## config.mk

```make
export PLATFORM = ihp-sg13g2
export DESIGN_NAME = bcd_scan_counter
export DESIGN_NICKNAME = d
export VERILOG_FILES = /design/src/rtl/bcd_disp_pkg.sv /design/src/rtl/bcd_digit_cell.sv /design/src/rtl/bcd_scan_counter.sv
export SDC_FILE = /design/constraint.sdc
export NUM_CORES = 1
export LEC_CHECK = 0
export ABC_AREA = 1
export BUFFER_PORTS_ARGS = -buffer_cell sg13g2_buf_4
export CAP_MARGIN = 0
export CORE_AREA = 18 18 119 172
export DETAILED_ROUTE_END_ITERATION = 6
export DIE_AREA = 0 0 137 190
export SLEW_MARGIN = 10
export SYNTH_ARGS = -nofsm -noshare
export SYNTH_HDL_FRONTEND = slang
export SYNTH_SLANG_ARGS = --single-unit
```

## constraint.sdc

```tcl
create_clock -name clk -period 1.4 [get_ports clk]
set_clock_uncertainty 0.2 [all_clocks]
set_input_delay 0 -clock clk [delete_from_list [all_inputs] [get_ports clk]]
set_output_delay 0 -clock clk [all_outputs]
set_load 0.01 [all_outputs]
```

## src/rtl/bcd_disp_pkg.sv

```systemverilog
// ============================================================================
// Module      : bcd_disp_pkg
// Description : Shared BCD widths/limits and the anode-select helper.
// Revision    : 1.0 - initial release
// ============================================================================
`default_nettype none

package bcd_disp_pkg;

    localparam int         BCD_W      = 4;
    localparam logic [3:0] BCD_MAX    = 4'd9;
    localparam logic [3:0] BCD_MIN    = 4'd0;
    localparam int         MAX_DIGITS = 8;

    // One-hot active-low select for up to MAX_DIGITS digits.
    function automatic logic [MAX_DIGITS-1:0] anode_from_idx(input logic [2:0] idx);
        return ~(8'b1 << idx);
    endfunction

endpackage

`default_nettype wire

```

## src/rtl/bcd_digit_cell.sv

```systemverilog
// ============================================================================
// Module      : bcd_digit_cell
// Description : One BCD digit register with increment/decrement and ripple
//               carry/borrow, plus synchronous clear.
// Revision    : 1.0 - initial release
// ============================================================================
`default_nettype none

module bcd_digit_cell
    import bcd_disp_pkg::*;
(
    input  logic             clk,
    input  logic             reset,
    input  logic             clr_i,
    input  logic             step_i,
    input  logic             up_i,
    output logic [BCD_W-1:0] digit_o,
    output logic             carry_o
);

    logic [BCD_W-1:0] digit_q;
    logic [BCD_W-1:0] digit_d;

    always_comb begin
        digit_d = digit_q;
        carry_o = 1'b0;
        if (clr_i) begin
            digit_d = BCD_MIN;
        end else if (step_i) begin
            if (up_i) begin
                // >= keeps any out-of-range value funnelled back to 0
                if (digit_q >= BCD_MAX) begin
                    digit_d = BCD_MIN;
                    carry_o = 1'b1;
                end else begin
                    digit_d = digit_q + 1'b1;
                end
            end else begin
                if (digit_q == BCD_MIN || digit_q > BCD_MAX) begin
                    digit_d = BCD_MAX;
                    carry_o = 1'b1;
                end else begin
                    digit_d = digit_q - 1'b1;
                end
            end
        end
    end

    always_ff @(posedge clk) begin
        if (reset) begin
            digit_q <= BCD_MIN;
        end else begin
            digit_q <= digit_d;
        end
    end

    assign digit_o = digit_q;

endmodule

`default_nettype wire

```

## src/rtl/bcd_scan_counter.sv

```systemverilog
// ============================================================================
// Module      : bcd_scan_counter
// Description : Multi-digit BCD up/down counter with a multiplexed display
//               scanner. Define BCD_SCAN_LEADING_ZERO_BLANK_EN to blank
//               leading-zero digit slots.
// Revision    : 1.0 - initial release
// ============================================================================
`default_nettype none

module bcd_scan_counter
    import bcd_disp_pkg::*;
#(
    parameter int NUM_DIGITS = 4,
    parameter int COUNT_DIV  = 50000,
    parameter int SCAN_DIV   = 1000
) (
    input  logic                        clk,
    input  logic                        reset,
    input  logic                        en,
    input  logic                        up_dn,
    input  logic                        clr,
    output logic [BCD_W*NUM_DIGITS-1:0] count_bcd,
    output logic                        carry_out,
    output logic [BCD_W-1:0]            digit_out,
    output logic [NUM_DIGITS-1:0]       anode
);

    localparam int CNT_W = (COUNT_DIV > 1) ? $clog2(COUNT_DIV) : 1;
    localparam int SCN_W = (SCAN_DIV > 1) ? $clog2(SCAN_DIV) : 1;
    localparam int IDX_W = (NUM_DIGITS > 1) ? $clog2(NUM_DIGITS) : 1;

    localparam logic [CNT_W-1:0] CNT_LAST = CNT_W'(COUNT_DIV - 1);
    localparam logic [SCN_W-1:0] SCN_LAST = SCN_W'(SCAN_DIV - 1);
    localparam logic [IDX_W-1:0] IDX_LAST = IDX_W'(NUM_DIGITS - 1);

    logic [CNT_W-1:0]            cnt_q,   cnt_d;
    logic [SCN_W-1:0]            scn_q,   scn_d;
    logic [IDX_W-1:0]            idx_q,   idx_d;
    logic                        carry_q, carry_d;
    logic [BCD_W-1:0]            digit_q, digit_d;
    logic [NUM_DIGITS-1:0]       anode_q, anode_d;

    logic                        w_tick;
    logic [NUM_DIGITS:0]         w_step;
    logic [BCD_W*NUM_DIGITS-1:0] w_count;

    always_comb begin
        w_tick = en && (cnt_q == CNT_LAST);
        cnt_d  = cnt_q;
        if (clr) begin
            cnt_d = '0;
        end else if (en) begin
            cnt_d = w_tick ? '0 : cnt_q + 1'b1;
        end

        scn_d = (scn_q == SCN_LAST) ? '0 : scn_q + 1'b1;
        idx_d = idx_q;
        if (scn_q == SCN_LAST) begin
            idx_d = (idx_q == IDX_LAST) ? '0 : idx_q + 1'b1;
        end
    end

    // Ripple chain: step into digit 0 is the tick, the last carry is the wrap.
    assign w_step[0] = w_tick && !clr;
    assign carry_d   = w_step[NUM_DIGITS];

    for (genvar g = 0; g < NUM_DIGITS; g++) begin : g_digit
        bcd_digit_cell u_cell (
            .clk     (clk),
            .reset   (reset),
            .clr_i   (clr),
            .step_i  (w_step[g]),
            .up_i    (up_dn),
            .digit_o (w_count[g*BCD_W +: BCD_W]),
            .carry_o (w_step[g+1])
        );
    end

`ifdef BCD_SCAN_LEADING_ZERO_BLANK_EN
    logic w_lz_run;
    logic w_blank;
`endif

    always_comb begin
        digit_d = '0;
        for (int i = 0; i < NUM_DIGITS; i++) begin
            if (idx_q == IDX_W'(i)) begin
                digit_d = w_count[i*BCD_W +: BCD_W];
            end
        end
        anode_d = NUM_DIGITS'(anode_from_idx(3'(idx_q)));
`ifdef BCD_SCAN_LEADING_ZERO_BLANK_EN
        // Walk down from the MSD; digit 0 is never considered for blanking.
        w_lz_run = 1'b1;
        w_blank  = 1'b0;
        for (int i = NUM_DIGITS - 1; i >= 1; i--) begin
            w_lz_run = w_lz_run && (w_count[i*BCD_W +: BCD_W] == BCD_MIN);
            if (idx_q == IDX_W'(i) && w_lz_run) begin
                w_blank = 1'b1;
            end
        end
        if (w_blank) begin
            anode_d = '1;
        end
`endif
    end

    always_ff @(posedge clk) begin
        if (reset) begin
            cnt_q   <= '0;
            scn_q   <= '0;
            idx_q   <= '0;
            carry_q <= 1'b0;
            digit_q <= '0;
            anode_q <= NUM_DIGITS'(anode_from_idx(3'd0));
        end else begin
            cnt_q   <= cnt_d;
            scn_q   <= scn_d;
            idx_q   <= idx_d;
            carry_q <= carry_d;
            digit_q <= digit_d;
            anode_q <= anode_d;
        end
    end

    assign count_bcd = w_count;
    assign carry_out = carry_q;
    assign digit_out = digit_q;
    assign anode     = anode_q;

endmodule

`default_nettype wire

```

==> results.yml, run 1 <==
status:
  outcome: "finished, violations left"
  violations: "negative setup slack"
sta:
  fin_crit_sh: 1.01
  hold-worst-slack_ns: 0.0599
  grt_setup_unrepaired: "yes"
  slew_violations: 0
  worst_slack_ns: -0.0156
  max_slew_margin: 0.910
  drv_fanout: 0
  hold_viol_final: 0
  tightest_slew_ns: 0.226
  setup_viol: 3
  setup_tns_ns: -0.0317
  max_freq_mhz: 706
  fin_crit_ns: 1.42
worst_hold_path:
  min_from: "en"
  hp-class: "primary input to flop"
pwr:
  clkPwrFrac: 0.284
  p_switching_mw: 0.430
  seqPwrFrac: 0.686
  internal_power_mw: 2.56
  leakage_nw: 540
  p_per_area_nw_per_um2: 435
  pwr-share-comb: 0.030
  power_mw: 2.99
  max-vdd-ir-drop_uv: 4130
  p_sw_frac: 0.144
cts:
  cts_tree: "done"
  htreeDepth: 3
  cts_buffer_depth: 2
  cts-root-buf: "buf_8"
  worstSkewPairLatency_ns: 0.17
  cts_num_sinks: 53
  cts_buffers: 9
  path_clk_slew_ns: 0.03
route:
  dr_total_vias: 2779
  routedWlPerCell_um: 19.2
  ant_nets: 0
  via_per_inst: 5.33
  drt_iter0_markers: 143
  drt_wl_total_mm: 10.0
  first_pass_iters: 4
  post-route-drc-count: 0
setup_path:
  cp-startpoint: "cnt_q[6]$_SDFFE_PP0P_"
  critPathKind: "flop to flop"
  crit_chain: "nand2_1 -> nor3_2 -> nand3_1 -> nor3_2 -> buf_8 -> nand2_2 -> nand2b_1 -> nor2b_2"
  startpoint_type: "flop"
  crit_slowest_cell: "dfrbpq_1"
  arrival_ns: 1.27
  crit_path_end_kind: "flop"
  slowest_delay_ns: 0.18
  cp.required_ns: 1.25
  r2r-start: "cnt_q[6]$_SDFFE_PP0P_"
  path_max_fanout: 7
  critPathMostFrequentCell: "nor3_2"
floorplanning:
  pin_count: 30
  fp.coreArea_sq_um: 15200
  start_util: 0.346
  row_count: 40
  die_height_um: 190
  dieArea_sq_um: 26000
  nWellTaps: 0
  die_w_um: 137
place:
  gp_congestion: 0.489
  dpl-instance-area_sq_um: 6350
  placed_cells: 497
  port_buffers: 29
  hpwl_mm: 7.85
grt:
  grt_use_total: 0.0536
  grt_pass1_vias: 2671
  grt_pass1_wl_mm: 16.0
  grt.overflow.total: 0
  grt_start_max_net_pins: 9
  antenna_found_initial: 0
cells_and_area:
  instances_no_fill: 521
  layout_commonest_cell: "nand2_1"
  area_growth_pct: 30.8
  layout-drive-gt1-share: 0.180
  finalNetCount: 525
  diodes: 0
  stdcell_area_sq_um: 6860
  final_cell_mix: "nand2_1, tiehi, inv_1, buf_1, dfrbpq_1"
logic_synthesis:
  synth_seq_cells: 53
  yosysWarningCount: 1
  synth_top_cell_by_area: "dfrbpq_1"
  synth.distinct_cells: 25
  syn_inst: 375
  yosysTopAreaCellShare: 0.495
  syn_area_sq_um: 5250
  seq_area_frac_synth: 0.495
  ys_top_cells_by_area: "dfrbpq_1, nand2_1, nor2_1"
  syn_avg_cell_area_sq_um: 14.0
job:
  max-cap-violations: 0
## path summary, 6_finish.rpt
kind | end | cells past startpoint | slack, ns
worst min register to register | scn_q[0]$_SDFF_PP0_ | 1 | 0.07
worst max-delay path | g_digit[3].u_cell.digit_o[1]$_SDFFE_PP0P_ | 8 | -0.02
worst min-delay path | cnt_q[15]$_SDFFE_PP0P_ | 6 | 0.06
worst max register to register | g_digit[3].u_cell.digit_o[1]$_SDFFE_PP0P_ | 8 | -0.02
## Yosys cell counts
master	number
a22oi_1	14
nand4_1	2
and2_1	1
nor2_1	51
nor2b_1	7
nand2_2	3
inv_1	48
nand3_1	16
nor3_2	3
a21oi_1	30
nand2_1	65
o21ai_1	23
nand2b_2	1
a21o_1	3
nand2b_1	6
buf_1	4
buf_4	1
nor2b_2	2
dfrbpq_1	53
xnor2_1	6
tiehi	1
or2_1	1
nor3_1	28
inv_2	2
nor2_2	4
## registers in the layout (all words and copies together) (netlist names)
register / count
anode: 4
cnt_q: 16
digit_out: 4
scn_q: 10
idx_q: 2
carry_out: 1
g_digit.u_cell.digit_o: 16
## logic make-up after synthesis
group	synth area share
flops	0.495
other cells	0.00138
simple gates	0.298
compound gates	0.128
buf+inv	0.0609
xor+xnor	0.0166
## metrics by stage
stage,setup slack (ns),utilization
floorplan,0.0103,-
global placement,-0.00245,0.419
detailed placement,-0.0314,0.419
CTS,0.00133,0.441
global route,-0.101,0.452
finish,-0.0156,0.452
## power groups by stage
stage	sequential [mW]	clock, mW	combinational [mW]
after floorplan	2.07	0	0.0533
after detailed placement	2.07	0	0.0794
final	2.05	0.847	0.0900
after global routing	2.05	0.926	0.103
after CTS	2.05	0.879	0.0868
after global placement	2.07	0	0.0784
## critical path, delay by kind of cell, from the launching register on
kind	cells	cell delay [ns]
buf+inv	1	0.12
simple gates	7	0.80
flops	1	0.18
## layout make-up
cell class                      instances  area, sq um
Clock inverter                          3         16.3
Tie cell                               53          385
Inverter                               50          285
Clock buffer                            9          212
Timing Repair Buffer                   87          933
Multi-Input combinational cell        266         2420
Fill cell                             982         8310
Sequential cell                        53         2610
## routing by layer
metal / vias to the layer above / global-route usage / wire length [um]
Metal5: - / 0 / 0
Metal2: 1204 / 0.146 / 5770
Metal4: 0 / 0.00378 / 439
Metal3: 64 / 0.0747 / 3810
Metal1: 1511 / - / -
## what timing repair did
item	in CTS	in global routing
hold buffers	4	0
setup endpoints to repair	8	22
endpoints found under the hold margin	31	0
setup buffers	2	6
resized for setup	10	32
pin swaps	1	9
Power figures use the tool's default switching activity.
==> run 2, diff against run 1 <==
--- a/config.mk
+++ b/config.mk
@@ -5,12 +5,11 @@
 export SDC_FILE = /design/constraint.sdc
 export NUM_CORES = 1
 export LEC_CHECK = 0
-export ABC_AREA = 1
 export BUFFER_PORTS_ARGS = -buffer_cell sg13g2_buf_4
 export CAP_MARGIN = 0
-export CORE_AREA = 18 18 119 172
+export CORE_AREA = 18 18 125 181
 export DETAILED_ROUTE_END_ITERATION = 6
-export DIE_AREA = 0 0 137 190
+export DIE_AREA = 0 0 143 199
 export SLEW_MARGIN = 10
 export SYNTH_ARGS = -nofsm -noshare
 export SYNTH_HDL_FRONTEND = slang
==> results.yml, run 2 <==
logic_synthesis:
  yosysWarningCount: 1
  syn_area_sq_um: 5860
  seq_area_frac_synth: 0.443
  synth_seq_cells: 53
  syn_inst: 367
  ys_top_cells_by_area: "dfrbpq_1, nor2_1, xnor2_1"
  yosysTopAreaCellShare: 0.443
  synth_top_cell_by_area: "dfrbpq_1"
  synth-main-ff-cell: "dfrbpq_1"
  synth.distinct_cells: 36
  synthTopCellsByCount: "dfrbpq_1, nor2_1, a21oi_1"
  yosysMostFrequentCell: "dfrbpq_1"
  syn_avg_cell_area_sq_um: 16.0
setup_path:
  arrival_ns: 1.23
  critPathBufInv: 3
  critPathTopFamily: "simple AND/OR/NAND/NOR gates"
  startpoint_type: "flop"
  crit_chain: "or3_1 -> nor4_2 -> buf_2 -> nand3_1 -> buf_4 -> buf_1 -> nor4_2 -> nor3_2"
  slowest_delay_ns: 0.19
  crit_path_end_kind: "flop"
  crit_slowest_cell: "dfrbpq_2"
  path_max_fanout: 7
  critPathKind: "flop to flop"
  critPathMostFrequentCell: "nor4_2"
  cp.required_ns: 1.26
sta:
  hold-worst-slack_ns: 0.0362
  setup_tns_ns: 0
  slew_violations: 0
  max_slew_margin: 0.877
  hold_viol_final: 0
  fin_crit_ns: 1.38
  drv_fanout: 0
  worst_slack_ns: 0.0222
  max_freq_mhz: 726
  setup_viol: 0
  grt_setup_unrepaired: "yes"
  fin_crit_sh: 0.984
  tightest_slew_ns: 0.310
grt:
  antenna_found_initial: 0
  grt.overflow.total: 0
  grt_use_total: 0.0507
  grt_pass1_vias: 2702
  grt_start_max_net_pins: 9
  grt_pass1_wl_mm: 16.5
place:
  dpl-instance-area_sq_um: 6850
  placed_cells: 484
  gp_congestion: 0.454
  hpwl_mm: 7.85
  pre_cts_ws_ns: 0.0367
  port_buffers: 29
floorplanning:
  nWellTaps: 0
  row_count: 42
  die_w_um: 143
  start_util: 0.346
  dieArea_sq_um: 28500
  pin_count: 30
  fp.coreArea_sq_um: 16900
  die_height_um: 199
worst_hold_path:
  hp-class: "primary input to flop"
pwr:
  clkPwrFrac: 0.280
  p_sw_frac: 0.144
  p_switching_mw: 0.433
  power_mw: 3.00
  pwr-share-comb: 0.036
  leakage_nw: 626
  internal_power_mw: 2.57
  seqPwrFrac: 0.684
  p_per_area_nw_per_um2: 410
  max-vdd-ir-drop_uv: 5480
route:
  ant_nets: 0
  dr_total_vias: 2832
  dr.max_layer_used: "Metal4"
  routedWlPerCell_um: 19.7
  post-route-drc-count: 0
  drt_iter0_markers: 141
  metal4WireLength_um: 141
  wl_metal3_mm: 3.80
  wl_metal2_mm: 6.07
  via_per_inst: 5.57
  drt_wl_total_mm: 10.0
  first_pass_iters: 4
cells_and_area:
  final_cell_mix: "tiehi, buf_1, dfrbpq_1, nor2_1, buf_4"
  instances_no_fill: 508
  diodes: 0
  stdcell_area_sq_um: 7310
  finalNetCount: 512
  fin_util: 0.432
  n_fill_cell: 1070
  area_growth_pct: 24.8
  layout-drive-gt1-share: 0.138
cts:
  cts_tree: "done"
  path_clk_slew_ns: 0.03
  worstSkewPairLatency_ns: 0.18
  htreeDepth: 3
  cts_num_sinks: 53
  cts_buffer_depth: 2
  cts_buffers: 9
  cts-root-buf: "buf_8"
job:
  max-cap-violations: 0
status:
  outcome: "completed"
run 2: path summary, 6_finish.rpt:
check                        start  cells past startpoint  slack (ns)                                   endpoint
max          cnt_q[7]$_SDFFE_PP0P_                      8        0.02  g_digit[1].u_cell.digit_o[1]$_SDFFE_PP0P_
max reg2reg  cnt_q[7]$_SDFFE_PP0P_                      8        0.02  g_digit[1].u_cell.digit_o[1]$_SDFFE_PP0P_
min                          up_dn                      6        0.04  g_digit[1].u_cell.digit_o[3]$_SDFFE_PP0P_
min reg2reg    scn_q[0]$_SDFF_PP0_                      1        0.11                        scn_q[0]$_SDFF_PP0_
run 2: layout make-up:
cell class / instances / area [sq um] / area share
inverters: 8 / 43.5 / 0.00595
multi-input cells: 281 / 3000 / 0.410
clock inverters: 3 / 16.3 / 0.00223
flip-flops and latches: 53 / 2600 / 0.356
tie cells: 53 / 385 / 0.0526
repair buffers: 101 / 1060 / 0.144
clock buffers: 9 / 212 / 0.0290
run 2: power groups by stage:
stage | sequential (mW) | clock (mW) | combinational [mW]
after floorplan | 2.07 | 0 | 0.0682
after global placement | 2.07 | 0 | 0.0896
after detailed placement | 2.07 | 0 | 0.0915
after CTS | 2.05 | 0.868 | 0.103
after global routing | 2.05 | 0.926 | 0.121
final | 2.05 | 0.842 | 0.108
run 2: logic make-up after synthesis:
group / count (synthesis) / synth area share
AOI/OAI and AO/OA: 59 / 0.104
DFF: 53 / 0.443
other: 1 / 0.00124
xor gates and xnor gates: 34 / 0.0842
and+or+nand+nor: 181 / 0.279
muxes: 7 / 0.0353
buffers and inverters: 32 / 0.0533
run 2: worst min-delay path, cell delays in order:
cell	delay [ns]
buf_4	0.07
xnor2_1	0.06
a22oi_1	0.07
o21ai_1	0.07
nand3_1	0.05
a21oi_1	0.06
run 2: repair_timing:
item / 4_1_cts / 5_1_grt
setup buffers: 0 / 6
gates resized for setup: 0 / 22
setup endpoints to repair: 0 / 23
endpoints found under the hold margin: 14 / 0
hold buffers: 6 / 0
run 2: per-layer routing:
| metal | vias up | GRT usage |
|---|---|---|
| Metal5 | - | 0 |
| Metal4 | 0 | 0.000160 |
| Metal3 | 46 | 0.0701 |
| Metal2 | 1236 | 0.140 |
| Metal1 | 1550 | - |
==> run 3, diff against run 2 <==
--- a/config.mk
+++ b/config.mk
@@ -7,9 +7,9 @@
 export LEC_CHECK = 0
 export BUFFER_PORTS_ARGS = -buffer_cell sg13g2_buf_4
 export CAP_MARGIN = 0
-export CORE_AREA = 18 18 125 181
+export CORE_AREA = 18 18 174 131
 export DETAILED_ROUTE_END_ITERATION = 6
-export DIE_AREA = 0 0 143 199
+export DIE_AREA = 0 0 192 149
 export SLEW_MARGIN = 10
 export SYNTH_ARGS = -nofsm -noshare
 export SYNTH_HDL_FRONTEND = slang
==> constraint.sdc (replaced) <==
create_clock -name clk -period 1.26 [get_ports clk]
set_clock_uncertainty 0.2 [all_clocks]
set_input_delay 0 -clock clk [delete_from_list [all_inputs] [get_ports clk]]
set_output_delay 0 -clock clk [all_outputs]
set_load 0.01 [all_outputs]
==> results.yml, run 3 (synthesized netlist as in run 2, its figures left out) <==
status:
  outcome: "finished, violations left"
  violations: "negative setup slack"
floorplanning:
  start_util: 0.344
  fp.coreArea_sq_um: 17000
  die_height_um: 149
  row_count: 29
  die_w_um: 192
  nWellTaps: 0
  dieArea_sq_um: 28600
  pin_count: 30
cts:
  path_clk_slew_ns: 0.03
  cts_tree: "done"
  cts_buffer_depth: 2
  htreeDepth: 3
  cts-root-buf: "buf_8"
  cts_num_sinks: 53
  cts_buffers: 9
  worstSkewPairLatency_ns: 0.18
cells_and_area:
  layout_commonest_cell: "buf_1"
  multi_input_area_sq_um: 3080
  n_fill_cell: 1040
  area_growth_pct: 33.1
  instances_no_fill: 551
  ff_latch_area_sq_um: 2610
  finalNetCount: 551
  diodes: 0
  layout-drive-gt1-share: 0.192
  final_cell_mix: "buf_1, tiehi, dfrbpq_1, nor2_1, buf_4"
setup_path:
  r2r-start: "cnt_q[11]$_SDFFE_PP0P_"
  arrival_ns: 1.29
  crit_chain: "or3_1 -> nor4_2 -> and3_2 -> buf_2 -> nand3_1 -> a221oi_1"
  crit_path_end_kind: "flop"
  ff2ff_path_depth: 6
  crit_cells: 6
  slowest_delay_ns: 0.26
  path_max_fanout: 7
  critPathTopFamily: "simple AND/OR/NAND/NOR gates"
  startpoint_type: "flop"
  r2r_slack_ns: -0.20
  critPathKind: "flop to flop"
  reg2reg_to: "g_digit[2].u_cell.digit_o[0]$_SDFFE_PP0P_"
  crit_slowest_cell: "and3_2"
  cp.required_ns: 1.09
  critPathBufInv: 1
grt:
  antenna_found_initial: 0
  grt_use_total: 0.0561
  grt_pass1_wl_mm: 18.8
  grt_pass1_vias: 3062
  grt.overflow.total: 0
  grt_start_max_net_pins: 9
sta:
  max_slew_margin: 0.919
  grt_setup_unrepaired: "yes"
  hold_viol_final: 0
  fin_crit_sh: 1.16
  drv_fanout: 0
  slew_violations: 0
  fin_crit_ns: 1.46
  setup_tns_ns: -3.66
  max_freq_mhz: 683
  worst_slack_ns: -0.204
  tightest_slew_ns: 0.204
  setup_viol: 24
route:
  post-route-drc-count: 0
  dr_total_vias: 3031
  drt_wl_total_mm: 11.5
  via_per_inst: 5.50
  routedWlPerCell_um: 20.9
  ant_nets: 0
  drt_iter0_markers: 171
  first_pass_iters: 4
place:
  port_buffers: 29
  gp_congestion: 0.460
  hpwl_mm: 8.71
  placed_cells: 512
  pre_cts_ws_ns: -0.145
pwr:
  leakage_nw: 618
  p_per_area_nw_per_um2: 436
  max-vdd-ir-drop_uv: 6780
worst_hold_path:
  min_to: "g_digit[3].u_cell.digit_o[1]$_SDFFE_PP0P_"
  min_from: "clr"
  hp-class: "primary input to flop"
  hold_depth: 4
job:
  max-cap-violations: 0
==> run 3: power breakdown <==
part           internal (mW)  switching [mW]
logic                 0.0467          0.0793
registers               2.27         0.00528
clock network          0.569           0.426
==> run 3: worst max path at each step <==
stage	startpoint	to
5_1_grt	cnt_q[11]$_SDFFE_PP0P_	g_digit[0].u_cell.digit_o[3]$_SDFFE_PP0P_
3_3_place_gp	cnt_q[7]$_SDFFE_PP0P_	g_digit[0].u_cell.digit_o[3]$_SDFFE_PP0P_
6_report	cnt_q[11]$_SDFFE_PP0P_	g_digit[2].u_cell.digit_o[0]$_SDFFE_PP0P_
3_5_place_dp	cnt_q[5]$_SDFFE_PP0P_	g_digit[2].u_cell.digit_o[0]$_SDFFE_PP0P_
4_1_cts	cnt_q[5]$_SDFFE_PP0P_	g_digit[0].u_cell.digit_o[3]$_SDFFE_PP0P_
2_1_floorplan	g_digit[1].u_cell.digit_o[1]$_SDFFE_PP0P_	g_digit[3].u_cell.digit_o[1]$_SDFFE_PP0P_
==> run 3: layout make-up <==
| cell class | instances | area share |
|---|---|---|
| inverters | 8 | 0.00558 |
| repair buffers | 140 | 0.183 |
| clock inverters | 3 | 0.00209 |
| multi-input cells | 281 | 0.395 |
| tie cells | 53 | 0.0493 |
| flip-flops and latches | 53 | 0.334 |
| clock buffers | 13 | 0.0309 |
==> run 3: worst reg2reg max path, delay by kind of cell, from the launching register on <==
| kind | cells | stage delay, ns |
|---|---|---|
| and+or+nand+nor | 4 | 0.66 |
| AOI/OAI and AO/OA | 1 | 0.17 |
| buffers and inverters | 1 | 0.12 |
| DFF | 1 | 0.18 |
==> run 3: stage by stage <==
step	hold WS [ns]	total power, mW	cell area (sq um)	util
5_1_grt	0.0394	3.53	7800	0.458
6_report	0.0362	3.40	7800	0.458
2_1_floorplan	-0.0782	2.38	6290	-
3_3_place_gp	-0.0343	2.41	7100	0.417
4_1_cts	0.0273	3.42	7620	0.447
3_5_place_dp	-0.0343	2.41	7100	0.417
==> run 3: layer usage <==
layer	GRT usage	vias up	wire [um]
Metal1	-	1626	-
Metal2	0.137	1332	6030
Metal3	0.0926	71	5220
Metal4	0	2	286
Metal5	0	-	5
==> run 3: timing repair <==
action	4_1_cts	5_1_grt
endpoints found under the hold margin	30	0
resized for setup	20	28
pin swaps	28	21
setup endpoints to repair	23	35
hold buffers	4	0
setup buffers	11	11
